===== src/rtl/mac_array_feeder_pkg.sv =====
// Shared types and lane widths for the MAC-array input feeder.
package mac_array_feeder_pkg;

  // Lane widths of the array's chained-FIFO inputs.
  localparam int DATA_W  = 16;
  localparam int ACCUM_W = 32;

  // Job sequencing: wait for start, stream weights and pairs, report completion.
  typedef enum logic [1:0] {
    ST_IDLE = 2'd0,
    ST_RUN  = 2'd1,
    ST_DONE = 2'd2
  } state_e;

endpackage


===== src/rtl/mac_array_feeder.sv =====
// Producer side of the MAC-array chained-FIFO input interface. Loads IC0
// weight rows, then streams num_vec ifmap/accum_in pairs, keeping every pair
// strictly behind the weight row it depends on.
//
// Handshakes: on every input stream a transfer ("fire") happens in a cycle
// where both valid and ready are high at the rising edge; ready never depends
// on valid, and the upstream may drop valid at any time. The array side has
// no backpressure: a fire in cycle c yields enq=1 with the captured data in
// cycle c+1.
module mac_array_feeder
  import mac_array_feeder_pkg::*;
#(
  parameter int IC0   = 2,
  parameter int OC0   = 2,
  parameter int CNT_W = 16
) (
  input  logic                    clk,
  input  logic                    rst_n,
  input  logic                    start,
  input  logic [CNT_W-1:0]        num_vec,
  output logic                    busy,
  output logic                    done,
  input  logic                    weight_valid,
  output logic                    weight_ready,
  input  logic [DATA_W*OC0-1:0]   weight_data,
  input  logic                    ifmap_valid,
  output logic                    ifmap_ready,
  input  logic [DATA_W*IC0-1:0]   ifmap_data,
  input  logic                    accum_valid,
  output logic                    accum_ready,
  input  logic [ACCUM_W*OC0-1:0]  accum_data,
  output logic                    en,
  output logic                    en_weight00,
  output logic                    weight_fifo_enq,
  output logic [DATA_W*OC0-1:0]   weight_dat_chained_fifo_in,
  output logic                    ifmap_fifo_enq,
  output logic [DATA_W*IC0-1:0]   ifmap_dat_chained_fifo_in,
  output logic                    accum_in_fifo_enq,
  output logic [ACCUM_W*OC0-1:0]  accum_in_chained_fifo_in,
  output state_e                  dbg_state
);

  localparam int              WC_W   = $clog2(IC0 + 1);
  localparam logic [WC_W-1:0] W_ROWS = WC_W'(IC0);

  state_e                 state_q, state_d;
  logic [WC_W-1:0]        w_cnt_q, w_cnt_d;
  logic [CNT_W-1:0]       p_cnt_q, p_cnt_d;
  logic [CNT_W-1:0]       num_vec_q, num_vec_d;

  logic                   busy_q, busy_d;
  logic                   done_q, done_d;
  logic                   en_q, en_d;
  logic                   en_w00_q, en_w00_d;
  logic                   w_enq_q, w_enq_d;
  logic                   p_enq_q, p_enq_d;
  logic [DATA_W*OC0-1:0]  w_dat_q, w_dat_d;
  logic [DATA_W*IC0-1:0]  i_dat_q, i_dat_d;
  logic [ACCUM_W*OC0-1:0] a_dat_q, a_dat_d;

  logic run, w_all, gate, w_rdy, p_rdy, w_fire, p_fire;

  // Handshake decode, FSM next state, counters and registered array outputs.
  always_comb begin
    state_d   = state_q;
    w_cnt_d   = w_cnt_q;
    p_cnt_d   = p_cnt_q;
    num_vec_d = num_vec_q;

    run    = (state_q == ST_RUN);
    w_all  = (w_cnt_q == W_ROWS);
    // A pair may only use weight rows already registered at cycle start, so
    // it can never issue alongside the weight fire that would unlock it.
    gate   = w_all || (p_cnt_q < CNT_W'(w_cnt_q));
    w_rdy  = run && !w_all;
    p_rdy  = run && (p_cnt_q < num_vec_q) && gate;
    w_fire = w_rdy && weight_valid;
    p_fire = p_rdy && ifmap_valid && accum_valid;

    unique case (state_q)
      ST_IDLE: begin
        if (start) begin
          state_d   = ST_RUN;
          num_vec_d = num_vec;
          w_cnt_d   = '0;
          p_cnt_d   = '0;
        end
      end
      ST_RUN: begin
        if (w_fire) w_cnt_d = w_cnt_q + WC_W'(1);
        if (p_fire) p_cnt_d = p_cnt_q + CNT_W'(1);
        // Checked on registered counts: the last enq is out before DONE.
        if (w_all && (p_cnt_q == num_vec_q)) state_d = ST_DONE;
      end
      ST_DONE: state_d = ST_IDLE;
      default: state_d = ST_IDLE;
    endcase

    busy_d   = (state_d != ST_IDLE);
    en_d     = (state_d != ST_IDLE);
    done_d   = (state_d == ST_DONE);
    w_enq_d  = w_fire;
    en_w00_d = w_fire && (w_cnt_q == '0);
    p_enq_d  = p_fire;
    w_dat_d  = w_fire ? weight_data : w_dat_q;
    i_dat_d  = p_fire ? ifmap_data  : i_dat_q;
    a_dat_d  = p_fire ? accum_data  : a_dat_q;
  end

  // State, counters and output registers; synchronous active-low reset.
  always_ff @(posedge clk) begin
    if (!rst_n) begin
      state_q   <= ST_IDLE;
      w_cnt_q   <= '0;
      p_cnt_q   <= '0;
      num_vec_q <= '0;
      busy_q    <= 1'b0;
      done_q    <= 1'b0;
      en_q      <= 1'b0;
      en_w00_q  <= 1'b0;
      w_enq_q   <= 1'b0;
      p_enq_q   <= 1'b0;
      w_dat_q   <= '0;
      i_dat_q   <= '0;
      a_dat_q   <= '0;
    end else begin
      state_q   <= state_d;
      w_cnt_q   <= w_cnt_d;
      p_cnt_q   <= p_cnt_d;
      num_vec_q <= num_vec_d;
      busy_q    <= busy_d;
      done_q    <= done_d;
      en_q      <= en_d;
      en_w00_q  <= en_w00_d;
      w_enq_q   <= w_enq_d;
      p_enq_q   <= p_enq_d;
      w_dat_q   <= w_dat_d;
      i_dat_q   <= i_dat_d;
      a_dat_q   <= a_dat_d;
    end
  end

  assign busy                       = busy_q;
  assign done                       = done_q;
  assign weight_ready               = w_rdy;
  assign ifmap_ready                = p_rdy;
  assign accum_ready                = p_rdy;
  assign en                         = en_q;
  assign en_weight00                = en_w00_q;
  assign weight_fifo_enq            = w_enq_q;
  assign weight_dat_chained_fifo_in = w_dat_q;
  assign ifmap_fifo_enq             = p_enq_q;
  assign ifmap_dat_chained_fifo_in  = i_dat_q;
  assign accum_in_fifo_enq          = p_enq_q;
  assign accum_in_chained_fifo_in   = a_dat_q;
  assign dbg_state                  = state_q;

endmodule


===== config.mk =====
export PLATFORM = ihp-sg13g2
export DESIGN_NAME = mac_array_feeder
export DESIGN_NICKNAME = d
export VERILOG_FILES = /design/src/rtl/mac_array_feeder_pkg.sv /design/src/rtl/mac_array_feeder.sv
export SDC_FILE = /design/constraint.sdc
export NUM_CORES = 1
export LEC_CHECK = 0
export ABC_AREA = 1
export BUFFER_PORTS_ARGS = -buffer_cell sg13g2_buf_2
export CAP_MARGIN = 10
export CORE_MARGIN = 20
export CORE_UTILIZATION = 55
export DETAILED_ROUTE_END_ITERATION = 6
export PLACE_DENSITY_LB_ADDON = 0.2
export SLEW_MARGIN = 5
export SYNTH_ARGS = -nofsm -noshare
export SYNTH_HDL_FRONTEND = slang
export SYNTH_SLANG_ARGS = --single-unit

===== constraint.sdc =====
create_clock -name clk -period 2.2 [get_ports clk]
set_clock_uncertainty 0.15 [all_clocks]
set_input_delay 0.55 -clock clk [delete_from_list [all_inputs] [get_ports clk]]
set_output_delay 0.55 -clock clk [all_outputs]
set_load 0.05 [all_outputs]

==> metrics.txt, run 1 <==
worst-skew pair later-pin latency=0.37 ns; # DRC=0; core area=around 25000 um2; CP required=1.50 ns; TritonCTS clock tree=done; Via density=5.11; Syn Area/Cell=16.0 um2; antenna cells=0; Hold WC Path Type=flop to flop; status=finished, violations left; share of layout cells above drive strength 1=0.265; final setup fails=0; Worst setup SP type=flop; final hold vios=0; Layout Cells excl Fill=1405; crit path time final=2.10 ns; Final Power=7.98 mW; crit path kind=flop to primary output; vias=7181; pwr dens=~410 nW/um2; postcts setup bufs=0; Compound-Gate Fraction of Synth Area=0.220; most frequent cell after synthesis=inv_1; maximum buffer depth of the clock tree=3; initial antenna violation count=0; Final HPWL DP=27.5 mm; Fillers=1052; Placed Area=17800 um2; GPL Wtd Cong=0.606; Slew headroom=0.876; P_leak=approximately 460 nW; I/O pins=between 200 and 300; port bufs=289; multiplexer share of the synthesized area=0; CTS Hold Buffers Added=0; initial DRC count=around 300; Max rail drop VDD=4.21 mV; Seq cells post-synth=between 150 and 200; Syn Inst Count=about 870; CTS Buf Count=49; area delta synth->final=40.1%; RSZ-0062 raised after global routing=no; vias in the first global route=7325; Tap Count=0; flip-flop and latch area=8240 um2; Die Footprint=around 40000 um2; synth top area cells=dfrbpq_1, a21oi_1, o21ai_1; first-pass GRT wire length=~50 mm; Die Y-Extent=199 um; top cells by count, synth=inv_1, dfrbpq_1, a21oi_1, o21ai_1, nand2_1; Clock Sinks=168; CP max FO=4; failing checks=fanout limit; Multi-input gate area=around 4100 um2; nets@finish=1549; GRT Residual Overflow=0; num rows=41; max-fanout violation count=1; gr usage total=0.112; placed cells=1348; Antenna Nets Post-Route=0; XOR/XNOR Fraction of Synth Area=0.00209; DRT Pass-1 Iters=4; Synth cell types=27; setup TNS=0 ns; clk slew on worst S/H paths=0.03 ns; Avg WL per Cell=24.1 um; post_cts resized=0; Pins Over Slew Limit=0; Mapped Area=13900 um2; reg2reg setup slack=0.25 ns; Starting Density=0.565; clk root buf=buf_8; yosys synthesis warning count=1; Yosys top cell area share=0.594; Final period util=0.953; Max Cap Viol=0; fmax=477 MHz; H-tree level count=5; Horiz. Die Dim=199 um; Layout Cell Area excl Fill=19400 um2; post-synthesis simple-gate area fraction=0.0751; CP endpoint kind=primary output; critical path data arrival time=1.40 ns; Worst Tran Pin Value=0.310 ns; Post-Route WL=33.9 mm; sequential share of the synthesized area=0.594; largest net degree at the start of global routing=17; Top FF cell, synth=dfrbpq_1; largest family of logic cells by synthesized area=compound AO/OA/AOI/OAI gates; cell taking the most area after synthesis=dfrbpq_1
==> critical path: stages, from the launching register on <==
cell      delay [ns]
dfrbpq_1        0.19
inv_1           0.08
nand4_1         0.12
nor3_1          0.13
nand3_1         0.09
nand2_1         0.04
nor2b_1         0.13
nand2_2         0.09
inv_2           0.06
buf_8           0.09
==> registers in the layout (all words and copies together), names as in the netlist <==
name and count:
ifmap_dat_chained_fifo_in 32, p_cnt_q 16, en 1, w_cnt_q 2, weight_fifo_enq 1, num_vec_q 16
accum_in_chained_fifo_in 64, accum_in_fifo_enq 1, dbg_state 2, weight_dat_chained_fifo_in 32, en_weight00 1
==> cell type report <==
cell class	count	area share
clock buffers	49	0.0774
clock inverters	8	0.00224
inverters	181	0.0516
multi-input cells	457	0.213
flip-flops and latches	168	0.424
tie cells	168	0.0628
repair buffers	374	0.169
==> cells by family (layout without fill, tap and decap cells) <==
kind of cell    count (synthesis)  after routing
compound gates                333            333
buf+inv                       239            612
flops                         168            168
simple gates                  122            122
xor+xnor                        2              2
other cells                     1            168
==> metrics by stage <==
| stage | hold WS (ns) | setup slack [ns] | utilization |
|---|---|---|---|
| floorplan | 0.129 | 0.351 | - |
| global placement | 0.124 | 0.351 | 0.726 |
| detailed placement | 0.127 | 0.316 | 0.726 |
| CTS | 0.135 | 0.0401 | 0.789 |
| global route | 0.147 | 0.00759 | 0.791 |
| finish | 0.133 | 0.104 | 0.791 |
==> path summary, 6_finish.rpt <==
| check | end | cells after the start | start |
|---|---|---|---|
| worst max-delay path | accum_ready | 9 | p_cnt_q[13] |
| worst min-delay path | weight_dat_chained_fifo_in[16] | 2 | weight_dat_chained_fifo_in[16] |
| worst max register to register | accum_in_chained_fifo_in[12] | 12 | p_cnt_q[13] |
| worst min register to register | weight_dat_chained_fifo_in[16] | 2 | weight_dat_chained_fifo_in[16] |
==> cells in the final DEF, fill, tap and decap left out, types with 3 or more instances in the layout <==
cell type / synthesis / final
buf_2: 21 / 293
inv_1: 175 / 181
tiehi: 1 / 168
dfrbpq_1: 168 / 164
o21ai_1: 161 / 161
a21oi_1: 161 / 161
buf_1: 32 / 79
nand2_1: 39 / 38
buf_8: 2 / 35
nor2_1: 36 / 32
buf_16: 0 / 16
nand3_1: 10 / 10
a22oi_1: 10 / 10
nand4_1: 8 / 8
inv_2: 5 / 7
nor3_1: 7 / 6
nor3_2: 5 / 6
nand2b_1: 5 / 5
nand2_2: 4 / 5
nor2_2: 0 / 4
dfrbpq_2: 0 / 4
nor2b_1: 3 / 3
==> metal layers <==
layer	track usage	vias to the layer above	wire length, um
Metal5	0	-	17
Metal4	0.00216	3	1100
Metal3	0.177	142	15100
Metal2	0.283	3173	17600
Metal1	-	3863	-
==> where the power goes <==
group,internal (mW),switching (mW)
clock network,2.17,0.980
registers,4.26,0.0353
logic,0.185,0.359
No activity file was read; power rests on OpenSTA's default activity.
==> run 2: changes to the inputs <==
Settings changed: CELL_PAD_IN_SITES_DETAIL_PLACEMENT set to 1, CELL_PAD_IN_SITES_GLOBAL_PLACEMENT set to 2, CORE_UTILIZATION 55 to 34.
==> metrics.txt, run 2 (synthesized netlist as in run 1, its figures left out) <==
max-fanout violation count=1; CP most frequent cell=inv_2; Tap Count=0; r2r worst-path depth=12; Final HPWL DP=30.7 mm; Final Power=8.05 mW; Worst Tran Pin Value=about 0.38 ns; Die Y-Extent=roughly 240 um; DR WL Metal4=around 310 um; maximum buffer depth of the clock tree=3; vias=7008; Final period util=0.939; worst hold path depth=2; Slew headroom=0.849; critical path's largest stage delay=0.19 ns; port bufs=289; # DRC=0; Worst setup SP type=flop; GPL Wtd Cong=approximately 0.6; setup TNS=0 ns; Starting Density=0.350; postcts setup bufs=0; Crit path max-delay family=simple AND/OR/NAND/NOR gates; share of layout cells above drive strength 1=0.278; most frequent cells in the layout=buf_2, inv_1, tiehi, dfrbpq_1; failing checks=fanout limit; CP required=approximately 1.5 ns; CP max FO=4; gr usage total=0.0840; fmax=approximately 480 MHz; vias in the first global route=7806; H-tree level count=5; initial DRC count=around 300; nets@finish=1549; worst-skew pair later-pin latency=~0.37 ns; area delta synth->final=40.6%; CTS Buf Count=49; critical path data arrival time=1.36 ns; Post-Route WL=37.1 mm; R2R Path Start=p_cnt_q[14]; Fillers=2785; first-pass GRT wire length=55.5 mm; CP Buf/Inv Count=3; reg2reg end=accum_in_chained_fifo_in[11]; Die Footprint=between 50000 and 60000 um2; final hold vios=0; final setup fails=0; WHS Endpoint=accum_in_chained_fifo_in[29]; Hold WC Path Type=flop to flop; Antenna Nets Post-Route=0; crit path cell chain=inv_2 > nand4_1 > nor3_2 > nand3_1 > nand2_1 > nor2b_2 > nand2_2 > inv_2 > buf_8; largest net degree at the start of global routing=17; max reg flops=64; DRT Pass-1 Iters=4; worst hold slack=~0.13 ns; hold path start=accum_in_chained_fifo_in[29]; Avg WL per Cell=26.4 um; Final Core Density=0.492; clk root buf=buf_8; clk slew on worst S/H paths=0.03 ns; initial antenna violation count=0; antenna cells=0; Metal2 Wirelength=~18 mm; crit path time final=2.06 ns; Max rail drop VDD=7.48 mV; Pins Over Slew Limit=0; commonest non-fill, non-tap cell in the layout=buf_2; GRT Residual Overflow=0; DR WL Metal3=18.5 mm; Clock Sinks=approximately 170; CP max stage cell=dfrbpq_1; Horiz. Die Dim=roughly 240 um; crit path kind=flop to primary output; placed cells=1348; Via density=4.99; reg2reg setup slack=between 0.3 and 0.4 ns; I/O pins=290; Layout Cells excl Fill=1405; TritonCTS clock tree=done; status=finished, violations left; num rows=52; core area=just under 40000 um2; CP endpoint kind=primary output; Max Cap Viol=0; P_leak=~1200 nW; pwr dens=slightly above 400 nW/um2; CTS Hold Buffers Added=0
## run 2: where the power goes
| part | switching, mW | internal [mW] |
|---|---|---|
| Sequential | 0.0361 | 4.26 |
| Clock | 1.03 | 2.17 |
| Combinational | 0.367 | 0.188 |
| Total | 1.43 | 6.61 |
## run 2: worst min-delay path, stage by stage, from the launching register on
cell	delay, ns
dfrbpq_1	0.17
inv_1	0.03
a21oi_1	0.05
## run 2: layout make-up
type / count / area (um2) / share of cell area
tie: 168 / 1220 / 0.0626
sequential: 168 / 8240 / 0.423
timing repair buffer: 374 / 3310 / 0.170
multi-input combinational: 457 / 4160 / 0.213
inverter: 181 / 1010 / 0.0519
clock inverter: 8 / 43.5 / 0.00223
clock buffer: 49 / 1500 / 0.0772
## run 2: per-layer routing
layer,track usage,part of all wire
Metal5,0,0
Metal4,0,0.0083
Metal3,0.149,0.50
Metal2,0.190,0.49
## run 2: what timing repair did
item / CTS / global route
resized for setup: 0 / 27
pin swaps: 0 / 3
gates cloned: 0 / 0
setup endpoints to repair: 2 / 2
## run 2: worst max path at each step
| stage | startpoint | end | slack [ns] | cells past startpoint |
|---|---|---|---|---|
| after floorplan | p_cnt_q[10] | ifmap_ready | 0.35 | 10 |
| after global placement | p_cnt_q[11] | accum_in_chained_fifo_in[23] | 0.35 | 14 |
| after detailed placement | p_cnt_q[13] | accum_in_chained_fifo_in[11] | 0.28 | 12 |
| after CTS | p_cnt_q[7] | ifmap_ready | -0.02 | 12 |
| after global routing | p_cnt_q[2] | ifmap_ready | -0.02 | 9 |
| final | p_cnt_q[14] | ifmap_ready | 0.14 | 9 |
## run 2: stage by stage
step / instance area [um2] / worst slack, ns
floorplan: 15100 / 0.351
global placement: 17800 / 0.346
detailed placement: 17800 / 0.283
CTS: 19400 / -0.0200
global route: 19500 / -0.0169
finish: 19500 / 0.135
